## src/rtl/uart_rx.sv

```systemverilog
// UART receiver: start bit, BIT_PER_WORD+1 data bits LSB first, one stop bit.
// Received words are held in a one-word register handed off with a valid/ack handshake.
module uart_rx #(
  parameter int DELAY_FRAMES = 2812,
  parameter int BIT_PER_WORD = 7
) (
  input  logic                  clk,
  input  logic                  rst,
  input  logic                  rx_pin,
  output logic [BIT_PER_WORD:0] data,
  output logic                  data_ready,
  input  logic                  data_ack,
  input  logic                  err_clear,
  output logic                  framing_error,
  output logic                  overrun,
  output logic                  sampled,
  output logic [5:0]            led
);

  localparam logic [24:0] HALF_CNT = 25'(DELAY_FRAMES / 2);
  localparam logic [24:0] BIT_CNT  = 25'(DELAY_FRAMES);
  localparam logic [7:0]  LAST_BIT = 8'(BIT_PER_WORD);

  typedef enum logic [2:0] {
    IDLE,
    START_BIT,
    RECEIVE,
    STOP_BIT,
    WAIT_IDLE
  } state_t;

  state_t state, state_next;

  logic                  rx_meta;
  logic                  rx_s;
  logic [24:0]           tx_counter;
  logic [7:0]            bit_counter;
  logic [BIT_PER_WORD:0] shift_reg;

  logic cnt_clear;
  logic cnt_inc;
  logic bit_clear;
  logic bit_inc;
  logic deliver;
  logic frame_err_set;
  logic overrun_set;
  logic cnt_last;
  logic half_last;

  assign cnt_last    = (tx_counter + 25'd1) == BIT_CNT;
  assign half_last   = (tx_counter + 25'd1) == HALF_CNT;
  assign overrun_set = deliver && data_ready && !data_ack;

  // Reset loads the idle level so leaving reset never looks like a start bit
  always_ff @(posedge clk) begin
    if (rst) begin
      rx_meta <= 1'b1;
      rx_s    <= 1'b1;
    end else begin
      rx_meta <= rx_pin;
      rx_s    <= rx_meta;
    end
  end

  always_ff @(posedge clk) begin
    if (rst) state <= IDLE;
    else     state <= state_next;
  end

  always_comb begin
    state_next    = state;
    cnt_clear     = 1'b0;
    cnt_inc       = 1'b0;
    bit_clear     = 1'b0;
    bit_inc       = 1'b0;
    sampled       = 1'b0;
    deliver       = 1'b0;
    frame_err_set = 1'b0;
    case (state)
      IDLE: begin
        if (!rx_s) begin
          state_next = START_BIT;
          cnt_clear  = 1'b1;
        end
      end
      START_BIT: begin
        // Half a bit in: a line that is high again was only a glitch
        if (half_last) begin
          cnt_clear = 1'b1;
          if (!rx_s) begin
            state_next = RECEIVE;
            bit_clear  = 1'b1;
          end else begin
            state_next = IDLE;
          end
        end else begin
          cnt_inc = 1'b1;
        end
      end
      RECEIVE: begin
        if (cnt_last) begin
          sampled   = 1'b1;
          cnt_clear = 1'b1;
          if (bit_counter == LAST_BIT) state_next = STOP_BIT;
          else                         bit_inc    = 1'b1;
        end else begin
          cnt_inc = 1'b1;
        end
      end
      STOP_BIT: begin
        if (cnt_last) begin
          cnt_clear = 1'b1;
          if (rx_s) begin
            deliver    = 1'b1;
            state_next = IDLE;
          end else begin
            frame_err_set = 1'b1;
            state_next    = WAIT_IDLE;
          end
        end else begin
          cnt_inc = 1'b1;
        end
      end
      WAIT_IDLE: begin
        if (rx_s) state_next = IDLE;
      end
      default: state_next = IDLE;
    endcase
  end

  always_ff @(posedge clk) begin
    if (rst) begin
      tx_counter    <= '0;
      bit_counter   <= '0;
      shift_reg     <= '0;
      data          <= '0;
      data_ready    <= 1'b0;
      framing_error <= 1'b0;
      overrun       <= 1'b0;
    end else begin
      if (cnt_clear)    tx_counter <= '0;
      else if (cnt_inc) tx_counter <= tx_counter + 25'd1;

      if (bit_clear)    bit_counter <= '0;
      else if (bit_inc) bit_counter <= bit_counter + 8'd1;

      for (int i = 0; i <= BIT_PER_WORD; i++) begin
        if (sampled && bit_counter == 8'(i)) shift_reg[i] <= rx_s;
      end

      // A delivery in the same cycle as an ack replaces the word rather than clearing it
      if (deliver && (!data_ready || data_ack)) begin
        data       <= shift_reg;
        data_ready <= 1'b1;
      end else if (data_ready && data_ack) begin
        data_ready <= 1'b0;
      end

      if (frame_err_set)  framing_error <= 1'b1;
      else if (err_clear) framing_error <= 1'b0;

      if (overrun_set)    overrun <= 1'b1;
      else if (err_clear) overrun <= 1'b0;
    end
  end

  assign led[0] = (state == IDLE);
  assign led[1] = (state == START_BIT);
  assign led[2] = (state == RECEIVE);
  assign led[3] = (state == STOP_BIT);
  assign led[4] = (state == WAIT_IDLE);
  assign led[5] = framing_error | overrun;

endmodule

```

## config.mk

```make
export PLATFORM = asap7
export DESIGN_NAME = uart_rx
export DESIGN_NICKNAME = d
export VERILOG_FILES = /design/src/rtl/uart_rx.sv
export SDC_FILE = /design/constraint.sdc
export NUM_CORES = 1
export LEC_CHECK = 0
export BUFFER_PORTS_ARGS = -buffer_cell BUFx3_ASAP7_75t_R
export CELL_PAD_IN_SITES_DETAIL_PLACEMENT = 0
export CELL_PAD_IN_SITES_GLOBAL_PLACEMENT = 1
export CORE_MARGIN = 1
export CORE_UTILIZATION = 35
export CORNER = BC
export CTS_BUF_LIST = BUFx16f_ASAP7_75t_R
export DETAILED_ROUTE_END_ITERATION = 8
export GPL_TIMING_DRIVEN = 0
export PLACE_DENSITY = 0.72
export SYNTH_ARGS = -nofsm -noshare
export SYNTH_HDL_FRONTEND = slang
export SYNTH_SLANG_ARGS = --single-unit
export TNS_END_PERCENT = 50
```

## constraint.sdc

```tcl
# times in ps, capacitances in fF
create_clock -name clk -period 380 [get_ports clk]
set_clock_uncertainty 20 [all_clocks]
set_input_delay 19 -clock clk [delete_from_list [all_inputs] [get_ports clk]]
set_output_delay 19 -clock clk [all_outputs]
set_load 3 [all_outputs]
```

Word-level counts from Yosys, hierarchy flattened
Cells that the tools add are included.
- logic and storage cells: 95
- output and inout bits: 18
- bits in registers: 57
- input port bits: 5
- reduce and logical (&&, ||, !) cells: 24
- bitwise logic cells: 1
- muxes and demuxes: 32
- eq/ne operators: 19
- add/subtract/negate cells: 2
- operators with widths (cell ; count):
    $eq A8 B3 Y1 const B ; 4
    $add A25 B1 Y25 const B ; 1
    $eq A25 B11 Y1 const B ; 1
    $eq A25 B12 Y1 const B ; 1
    $mux W1 ; 21
    $mux W3 ; 7
    $eq A8 B2 Y1 const B ; 2
    $pmux W3 S5 ; 1
    $logic_and A1 B1 Y1 ; 12
    $ne A2 B1 Y1 const B ; 5
    $add A8 B1 Y8 const B ; 1
    $eq A8 B1 Y1 const B ; 1
    $logic_not A8 Y1 ; 1
    $eq A3 B2 Y1 const B ; 2
    $reduce_and A6 Y1 ; 1
    $reduce_bool A2 Y1 ; 3
    $reduce_or A2 Y1 ; 3
    $eq A3 B1 Y1 const B ; 1
    $eq A3 B3 Y1 const B ; 1
    $logic_not A3 Y1 ; 1
    $pmux W1 S3 ; 1
    $logic_not A1 Y1 ; 2
    $mux W2 ; 1
    $ne A2 B2 Y1 const B ; 1
    other kinds (3) ; 3

Longest topological paths before layout
Gate-level depths: netlist of run 1.
- word-level depth: 7
- gate-level depth with buffers: 12
- gate-level depth less buffers: 9

Worst setup path before layout of run 1
Ideal clock, no wire load.
- path kind: register to register
- from: register tx_counter[7]
- to: register state[0]
- setup time: 15.1 ps
- stages on the path, launching flop included: 11
- buffers on the path: 2
- arrival time: 328.5 ps
- clock period less this slack: 363.5 ps
- data required time: 344.9 ps
- slack: 16.5 ps
- path through: DFFHQNx1 -> BUFx6f -> OR4x2 -> OR4x1 -> OR5x1 -> AO222x2 -> OR5x1 -> AOI22x1 -> BUFx3 -> AND4x1 -> OA21x2
- cells in the longest elaborated chain, start to end: 4
- elaborated cells on any way between the ends: 7
- classes of those cells: add/sub: 1; eq/ne: 5; reduce/logical: 1
- ends and longest elaborated chain (item ; RTL line ; text):
    start: declaration ; 36 ; logic [24:0] tx_counter;
    start signal: assignment ; 142 ; else if (cnt_inc) tx_counter <= tx_counter + 25'd1;
    $add A25 B1 Y25 * ; 50, 51 ;
    $eq A25 B12 Y1 / $eq A25 B11 Y1 (equally long branches) ; 50, 51 ;
    $ne A2 B1 Y1 (no line) ; -- ;
    $reduce_and A6 Y1 (no line) * ; -- ;
    end signal: assignment ; 67 ; else state <= state_next;
    end: declaration ; 32 ; state_t state, state_next;
Every way passes the cells marked *; elsewhere a longest branch is shown, timed or not.
A chain may end at the register's enable or synchronous reset.

Worst setup path after layout of run 1
- from: register tx_counter[4]
- to: output sampled
- cells in the longest elaborated chain, start to end: 4
- ends and longest elaborated chain (item ; RTL line ; text):
    $add A25 B1 Y25 ; 50 ; assign cnt_last = (tx_counter + 25'd1) == BIT_CNT;
    $eq A25 B12 Y1 ; 50 ;
    $mux W1 ; 101 ; if (cnt_last) begin
    $mux W1 ; 79 ; case (state)
    end: declaration ; 16 ; output logic sampled,
No other way between the ends.

==> results of run 1 <==
## path summary, 6_finish.rpt
check / startpoint / to
worst max-delay path: tx_counter[4]$_SDFFE_PP0P_ / sampled
worst min-delay path: err_clear / framing_error$_SDFFE_PP0P_
worst max register to register: tx_counter[4]$_SDFFE_PP0P_ / shift_reg[7]$_SDFFE_PP0P_
worst min register to register: rx_meta$_SDFF_PP1_ / rx_s$_SDFF_PP1_
## layout make-up
cell class                 count  area (um2)
multi-input combinational    254        27.8
sequential                    57        16.7
fill                         666        77.0
clock buffer                  11        3.53
tap                           86        2.51
inverter                      47        2.13
buffer                        30        2.71
clock inverter                 5       0.292
timing repair buffer          47        4.04
## cells in the mapped netlist, drive strengths merged
| cell type | count | share of area [%] |
|---|---|---|
| AOI211 | 5 | 1.8 |
| OA21 | 15 | 3.1 |
| AO222 | 1 | 0.36 |
| AO211 | 1 | 0.48 |
| BUF | 30 | 5.2 |
| XOR2 | 3 | 0.98 |
| OR3 | 26 | 4.6 |
| NOR3 | 5 | 1.6 |
| OA211 | 34 | 8.1 |
| AND5 | 6 | 1.4 |
| AO22 | 1 | 0.27 |
| AND3 | 16 | 2.9 |
| AND4 | 7 | 1.5 |
| AND2 | 12 | 2.1 |
| AOI21 | 2 | 0.48 |
| DFFHQN | 57 | 34 |
| NAND3 | 2 | 0.65 |
| OA31 | 2 | 0.89 |
| AO32 | 1 | 0.24 |
| OR4 | 18 | 3.8 |
| NAND2 | 23 | 4.1 |
| AOI22 | 1 | 0.30 |
| OR2 | 17 | 3.0 |
| AO21 | 7 | 1.2 |
| OAI21 | 18 | 4.3 |
| XNOR2 | 7 | 2.3 |
| AO31 | 4 | 1.9 |
| NOR2 | 8 | 1.4 |
| INV | 47 | 4.3 |
| OR5 | 12 | 2.9 |
## cell usage in the layout (no fill, tap or decap), types with 2 or more instances in the layout
master / n
NAND3x1: 2
OR2x2: 17
INVx1: 47
BUFx16f: 11
OA211x2: 34
AND2x2: 12
DFFHQNx2: 2
AND4x1: 7
AND5x1: 6
AO31x2: 4
BUFx6f: 7
OR4x1: 17
XOR2x2: 3
OA31x2: 2
AOI21x1: 2
AO21x1: 7
DFFHQNx1: 55
NOR3x1: 5
OR3x1: 26
AND3x1: 16
OR5x1: 12
OAI21x1: 18
OA21x2: 15
INVx2: 3
NAND2x1: 23
NOR2x1: 8
BUFx3: 40
XNOR2x2: 6
BUFx2: 29
AOI211x1: 5
## power breakdown
| group | total [mW] | internal [mW] | switching (mW) |
|---|---|---|---|
| sequential | 0.281 | 0.264 | 0.0169 |
| combinational | 0.311 | 0.142 | 0.169 |
| clock | 0.382 | 0.266 | 0.116 |
| total | 0.974 | 0.671 | 0.302 |
## routing by layer
| layer | vias to the layer above | global-route usage (%) | routed length, um |
|---|---|---|---|
| M1 | 1502 | - | - |
| M2 | 1943 | 15.4 | 442 |
| M3 | 177 | 11.1 | 434 |
| M4 | 22 | 2.10 | 76 |
| M5 | 0 | 2.02 | 18 |
| M6 | 0 | 0 | 0 |
| M7 | - | 0 | 0 |
## metrics by stage
stage	cell area, um2	instances
after floorplan	49.1	388
after global placement	53.5	495
after detailed placement	53.5	495
after CTS	58.5	525
after global routing	59.7	537
final	59.7	537
## cells by family (layout without fill, tap and decap cells)
| kind of cell | count (synthesis) | after routing |
|---|---|---|
| AOI/OAI and AO/OA | 92 | 92 |
| xor gates and xnor gates | 10 | 10 |
| and+or+nand+nor | 152 | 152 |
| buffers and inverters | 77 | 140 |
| DFF | 57 | 57 |
## timing repair
| item | CTS | global route |
|---|---|---|
| endpoints found under the setup margin | 6 | 24 |
| hold buffers | 9 | 0 |
| pin swaps | 7 | 9 |
| resized for setup | 5 | 5 |
| hold endpoints to repair | 8 | 0 |
| setup buffers | 5 | 12 |
## worst max-delay path: stages (launching register included)
cell and delay, ps:
DFFHQNx1 36, BUFx6f 15, OR5x1 39, OR4x1 39, OR5x1 38, AO222x2 35
OR3x1 28, OR4x1 31, BUFx6f 17, INVx6 7, BUFx6f 12
==> flow_metrics.tcl, run 1 <==
set metrics [dict create \
    antenna_cells 0 \
    netlist_area_um2 49.1 \
    slew_violations 0 \
    largest_reg_flops 25 \
    fin_ws_ps 3.45 \
    final_antenna_net_count 0 \
    syn_area_per_cell_um2 0.127 \
    cap_violations 0 \
    grt.overflow.total 0 \
    fin_crit_ps 377 \
    fp.dieH_um 13.8 \
    cts_sinks 57 \
    final_util_pct 43.7 \
    wl_um 971 \
    pin_count 23 \
    critPathRequiredTime_ps 341 \
    period_share_pct 99.1 \
    io_buffers 21 \
    cp.arrival_ps 338 \
    path_clk_slew_ps 8 \
    crit_path_end_kind "primary output" \
    whs_path_depth 5 \
    layout-drive-gt1-share_pct 42.4 \
    synth_fa_ha_area_share_pct 0 \
    dp_hpwl_um 679 \
    cts_max_level 3 \
    gp_congestion 0.514 \
    synth-simple-area-share_pct 30.0 \
    start_kind "flip-flop" \
    cts_tree "done" \
    power.density_nw_per_um2 16300 \
    worst_slew_pin_slew_ps 46.3 \
    synthXorXnorAreaFrac_pct 3.30 \
    ir_drop_mv 5.30 \
    syn_to_final_growth_pct 21.5 \
    top_register "tx_counter" \
    cts_buffers 9 \
    root_buffer "BUFx16f" \
    yosysWarnings 1 \
    grt_first_pass_wirelength_um 1540 \
    insertion_delay_ps 38 \
    synth_fp_nets 393 \
    seq_area_frac_synth_pct 33.8 \
    grt_max_degree 11 \
    synth-seq-cells 57 \
    grt_pass1_vias 3193 \
    fmax_mhz 2660 \
    routedWlPerCell_um 1.81 \
    initial_core_util_pct 35.9 \
    fin_tns_setup_ps 0 \
    netlist_instances 388 \
    synth_comb_area_leader "simple AND/OR/NAND/NOR gates" \
    core_area_um2 137 \
    p_leak_nw 42.0 \
    drt-initial-drc-count 61 \
    drt-vias-per-instance 6.79 \
    rsz0062_at_grt "yes" \
    power_uw 974 \
    place_ws_ps -8.32 \
    rr_worst_depth 12 \
    r2r_slack_ps 6 \
    rows 43 \
    drt-pass1-iter-count 3 \
    fin_nets 451 \
    clockBufferDepth 2 \
    synth_compound_area_share_pct 23.4 \
    yosysUniqueCellTypes 35 \
    setup_violations 0 \
    grt_use_total_pct 6.23 \
    critPathMaxFanout 7 \
    route.vias.total 3644 \
    status "completed" \
    slew_headroom_pct 85.5 \
    drc_errors 0 \
    die-area_um2 192 \
    hold_violations 0 \
    min_path_type "in -> reg" \
    die_width_um 13.8 \
    critPathKind "reg -> out" \
    whs_ps 2.75 \
]
(Power assumes the default switching activity.)
==> run 2, diff against run 1 <==
--- a/config.mk
+++ b/config.mk
@@ -15,6 +15,7 @@
 export DETAILED_ROUTE_END_ITERATION = 8
 export GPL_TIMING_DRIVEN = 0
 export PLACE_DENSITY = 0.72
+export SETUP_SLACK_MARGIN = 50.0
 export SYNTH_ARGS = -nofsm -noshare
 export SYNTH_HDL_FRONTEND = slang
 export SYNTH_SLANG_ARGS = --single-unit
==> run 2 against run 1 <==
  * Global-route usage rose by 0.71 points
  * Final area grew 4.9%
  * Routed wire length grew 11%
  * Critical path depth unchanged
  * Die area unchanged
==> flow_metrics.tcl, run 2 (synthesis gave the netlist of run 1 again) <==
set metrics [dict create \
    status "completed" \
    critPathKind "reg -> out" \
    cap_violations 0 \
    drc_errors 0 \
    r2r_slack_ps 11 \
    fmax_mhz 2710 \
    final_cell_mix "DFFHQNx1, BUFx3, INVx1, OA211x2, OR3x1" \
    fillCellCount 699 \
    netSwitchingFraction_pct 31.8 \
    die_width_um 13.8 \
    antenna_cells 0 \
    p_int_uw 701 \
    fin_nets 469 \
    slew_violations 0 \
    critPathRequiredTime_ps 341 \
    grt_use_total_pct 6.94 \
    fp.dieH_um 13.8 \
    worst_slew_pin_slew_ps 50.6 \
    cts_max_level 3 \
    crit_path_end_kind "primary output" \
    reg2reg_from "tx_counter[0]$_SDFFE_PP0P_" \
    rr_worst_depth 12 \
    dp_hpwl_um 695 \
    place_ws_ps -3.49 \
    grt_max_degree 11 \
    final_common_cell "DFFHQNx1" \
    die-area_um2 192 \
    drt-initial-drc-count 74 \
    cts_buffers 9 \
    rr_endpoint "shift_reg[5]$_SDFFE_PP0P_" \
    drt-pass1-iter-count 3 \
    rows 43 \
    seqPwrFrac_pct 27.2 \
    top_register "tx_counter" \
    clockBufferDepth 2 \
    ir_drop_mv 4.56 \
    syn_to_final_growth_pct 27.4 \
    p_comb_share_pct 39.8 \
    final_antenna_net_count 0 \
    pin_count 23 \
    min_from "err_clear" \
    final_util_pct 45.8 \
    hold_violations 0 \
    whs_path_depth 5 \
    design_area_um2 62.6 \
    critPathMaxFanout 5 \
    initial_core_util_pct 35.9 \
    min_path_type "in -> reg" \
    largest_reg_flops 25 \
    wl_um 1080 \
    power.share.clock_pct 33.0 \
    root_buffer "BUFx16f" \
    drt-vias-per-instance 6.89 \
    cp.arrival_ps 331 \
    power_mw 1.03 \
    grt_first_pass_wirelength_um 1690 \
    gp_congestion 0.511 \
    setup_violations 0 \
    io_buffers 21 \
    fin_ws_ps 10.4 \
    start_kind "flip-flop" \
    insertion_delay_ps 38 \
    rsz0062_at_grt "yes" \
    layout-drive-gt1-share_pct 46.3 \
    grt.overflow.total 0 \
    p_leak_nw 45.8 \
    grt_pass1_vias 3350 \
    core_area_um2 137 \
    p_sw_uw 328 \
    placed_area_um2 54.3 \
    cts_tree "done" \
    route.vias.total 3824 \
    fin_crit_ps 370 \
    slew_headroom_pct 84.2 \
    cts_sinks 57 \
    whs_endpoint "framing_error$_SDFFE_PP0P_" \
    routedWlPerCell_um 1.94 \
    power.density_nw_per_um2 16400 \
    whs_ps 1.69 \
    path_clk_slew_ps 8 \
    period_share_pct 97.3 \
]
run 2: cell count changes in the layout (fill, tap and decap cells not counted), moves of 2 or more:
cell	change
BUFx6f	+13
INVx3	+3
AND5x1	-3
AND5x2	+3
OR4x1	-2
BUFx16f	-2
BUFx3	+7
BUFx2	-5
BUFx12f	+2
OR4x2	+2
run 2: worst max-delay path, stage by stage, from the launching register on:
cell and delay, ps:
DFFHQNx1 33, BUFx3 15, OR5x1 42, OR4x2 40
OR5x1 37, AO222x2 35, OR3x1 25, OR4x1 30
BUFx6f 16, INVx6 6, BUFx6f 12
run 2: worst max path at each step:
stage                     cells past startpoint                       start                    endpoint  slack [ps]
after global routing                         10  tx_counter[0]$_SDFFE_PP0P_                     sampled           2
after floorplan                              10  tx_counter[7]$_SDFFE_PP0P_       state[0]$_SDFFE_PP0P_          22
after global placement                       10  tx_counter[5]$_SDFFE_PP0P_       state[0]$_SDFFE_PP0P_          -1
after CTS                                    10  tx_counter[0]$_SDFFE_PP0P_                     sampled          11
after detailed placement                     10  tx_counter[5]$_SDFFE_PP0P_  tx_counter[2]$_SDFFE_PP0P_          -3
final                                        10  tx_counter[0]$_SDFFE_PP0P_                     sampled          10
run 2: final cells by class:
type                            instances  area [um2]  area share [%]
Multi-Input combinational cell        254        28.4            45.4
Sequential cell                        57        16.7            26.6
Timing Repair Buffer                   65        6.08            9.72
Buffer                                 30        3.46            5.52
Clock buffer                            9        2.89            4.61
Tap cell                               86        2.51            4.01
Inverter                               47        2.13            3.40
Clock inverter                          7       0.467           0.746
run 2: timing repair:
item,4_1_cts,5_1_grt
gates cloned,5,0
endpoints found under the setup margin,53,54
hold buffers,9,0
gates resized for setup,26,12
setup buffers,19,11
pin swaps,23,18
endpoints found under the hold margin,8,0
run 2: power by group through the flow:
stage	combinational [mW]	clock [mW]	sequential (mW)
3_5_place_dp	0.297	0	0.285
6_report	0.409	0.340	0.280
2_1_floorplan	0.252	0	0.283
5_1_grt	0.425	0.351	0.281
3_3_place_gp	0.296	0	0.286
4_1_cts	0.387	0.342	0.280
run 2: routing by layer:
layer | vias to the layer above | track usage (%) | wire length (um)
M1 | 1538 | - | -
M2 | 2100 | 17.2 | 464
M3 | 166 | 12.7 | 503
M4 | 20 | 2.06 | 91
M5 | 0 | 2.04 | 18
M6 | 0 | 0 | 0
M7 | - | 0 | 0
run 2: per-stage QoR:
step	TNS, ps	instances
finish	0	555
global placement	-3.98	495
global route	0	555
floorplan	0	388
CTS	0	544
detailed placement	-16.2	495
==> run 3, diff against run 2 <==
--- a/config.mk
+++ b/config.mk
@@ -15,6 +15,7 @@
 export DETAILED_ROUTE_END_ITERATION = 8
 export GPL_TIMING_DRIVEN = 0
 export PLACE_DENSITY = 0.72
+export RECOVER_POWER = 100
 export SETUP_SLACK_MARGIN = 50.0
 export SYNTH_ARGS = -nofsm -noshare
 export SYNTH_HDL_FRONTEND = slang
==> run 3 against run 2 <==
  * Core utilization down 0.53 points
  * Final cell count unchanged
  * Critical path type is now reg -> reg
  * Routed wire length up 0.19%
  * Highest routed layer unchanged
  * Sequential power about the same
  * Final area down 1.2%
==> flow_metrics.tcl, run 3 (synthesis gave the netlist of run 1 again) <==
set metrics [dict create \
    status "completed" \
    syn_to_final_growth_pct 26.0 \
    setup_violations 0 \
    crit_path_end_kind "flip-flop" \
    r2r_slack_ps 10 \
    grt_max_degree 11 \
    slew_headroom_pct 84.0 \
    placed_area_um2 54.3 \
    start_kind "flip-flop" \
    rows 43 \
    p_leak_nw 44.4 \
    cts_buffers 9 \
    worst_slew_pin_slew_ps 51.0 \
    pin_count 23 \
    clockBufferDepth 2 \
    cp-endpoint "tx_counter[10]$_SDFFE_PP0P_" \
    rr_endpoint "tx_counter[10]$_SDFFE_PP0P_" \
    wirelength_m2_um 473 \
    slew_violations 0 \
    grt_pass1_vias 3350 \
    path_clk_slew_ps 8 \
    critPathKind "reg -> reg" \
    insertion_delay_ps 38 \
    hold_violations 0 \
    min_path_type "in -> reg" \
    antenna_cells 0 \
    grt_use_total_pct 6.94 \
    gp_congestion 0.511 \
    cap_violations 0 \
    cp.arrival_ps 382 \
    fin_nets 469 \
    power_mw 1.00 \
    drt-vias-per-instance 6.86 \
    io_buffers 21 \
    wl_m3_um 506 \
    fin_crit_ps 370 \
    route.vias.total 3806 \
    drt-pass1-iter-count 4 \
    route.m4.wl_um 84 \
    cts_sinks 57 \
    die-area_um2 192 \
    routedWlPerCell_um 1.94 \
    final_antenna_net_count 0 \
    grt.overflow.total 0 \
    wl_um 1080 \
    core_area_um2 137 \
    critPathMaxFanout 8 \
    grt_first_pass_wirelength_um 1690 \
    fillCellCount 714 \
    fp.dieH_um 13.8 \
    rr_worst_depth 11 \
    reg2reg_from "tx_counter[0]$_SDFFE_PP0P_" \
    drt-initial-drc-count 76 \
    topRoutingLayerUsed "M5" \
    largest_reg_flops 25 \
    crit_start "tx_counter[0]$_SDFFE_PP0P_" \
    period_share_pct 97.5 \
    top_register "tx_counter" \
    dp_hpwl_um 695 \
    cts_max_level 3 \
    power.density_nw_per_um2 16200 \
    layout-drive-gt1-share_pct 46.3 \
    critPathRequiredTime_ps 391 \
    drc_errors 0 \
    design_area_um2 61.8 \
    root_buffer "BUFx16f" \
    die_width_um 13.8 \
    final_cell_mix "BUFx2, DFFHQNx1, INVx1, OA211x2, OR3x1" \
    initial_core_util_pct 35.9 \
    ir_drop_mv 4.49 \
    rsz0062_at_grt "yes" \
    cts_tree "done" \
    fmax_mhz 2700 \
]
==> run 3: timing repair <==
item,CTS,global route
pin swaps,23,18
endpoints found under the setup margin,53,54
setup buffers,19,11
gates resized for setup,26,12
hold buffers,9,0
endpoints found under the hold margin,8,0
cloned,5,0
==> run 3: final cells by class <==
type                            count  area [um2]  share of cell area [%]
Multi-Input combinational cell    254        28.4                    45.9
Clock buffer                        9        2.89                    4.67
Inverter                           47        2.13                    3.44
Tap cell                           86        2.51                    4.05
Buffer                             30        3.31                    5.35
Clock inverter                      7       0.467                   0.754
Timing Repair Buffer               65        5.50                    8.89
Sequential cell                    57        16.7                    26.9
==> run 3: through the flow <==
step	utilization, %	instances	setup TNS [ps]	hold slack (ps)	setup slack (ps)
final	45.3	555	0	2.15	9.63
after global routing	45.3	555	0	1.38	1.80
after CTS	44.9	544	0	1.10	10.9
after detailed placement	39.7	495	-16.2	10.9	-3.49
after global placement	39.7	495	-3.98	12.0	-1.12
after floorplan	-	388	0	3.55	22.4
==> run 3: worst min-delay path by stage <==
stage | end | cells after the start | start
floorplan | rx_meta$_SDFF_PP1_ | 1 | rx_pin
CTS | framing_error$_SDFFE_PP0P_ | 5 | err_clear
detailed placement | rx_s$_SDFF_PP1_ | 1 | rx_meta$_SDFF_PP1_
global placement | rx_s$_SDFF_PP1_ | 1 | rx_meta$_SDFF_PP1_
finish | framing_error$_SDFFE_PP0P_ | 5 | err_clear
global route | framing_error$_SDFFE_PP0P_ | 5 | err_clear
==> run 3: power breakdown <==
part / switching (mW) / internal, mW
clock network: 0.118 / 0.222
logic: 0.190 / 0.194
registers: 0.0160 / 0.264
total: 0.324 / 0.680
==> run 3: critical path, cell delays in order, from the launching register on <==
cell	delay (ps)
DFFHQNx1	33
BUFx3	15
OR5x1	42
OR4x2	40
OR5x1	37
AO222x2	35
OR4x2	38
BUFx2	18
AO22x2	18
BUFx2	21
AO21x1	19
OA211x2	25
==> run 3: routing by layer <==
| metal | global-route usage [%] | vias up |
|---|---|---|
| M7 | 0 | - |
| M6 | 0 | 0 |
| M5 | 2.04 | 0 |
| M4 | 2.06 | 20 |
| M3 | 12.7 | 166 |
| M2 | 17.2 | 2082 |
| M1 | - | 1538 |
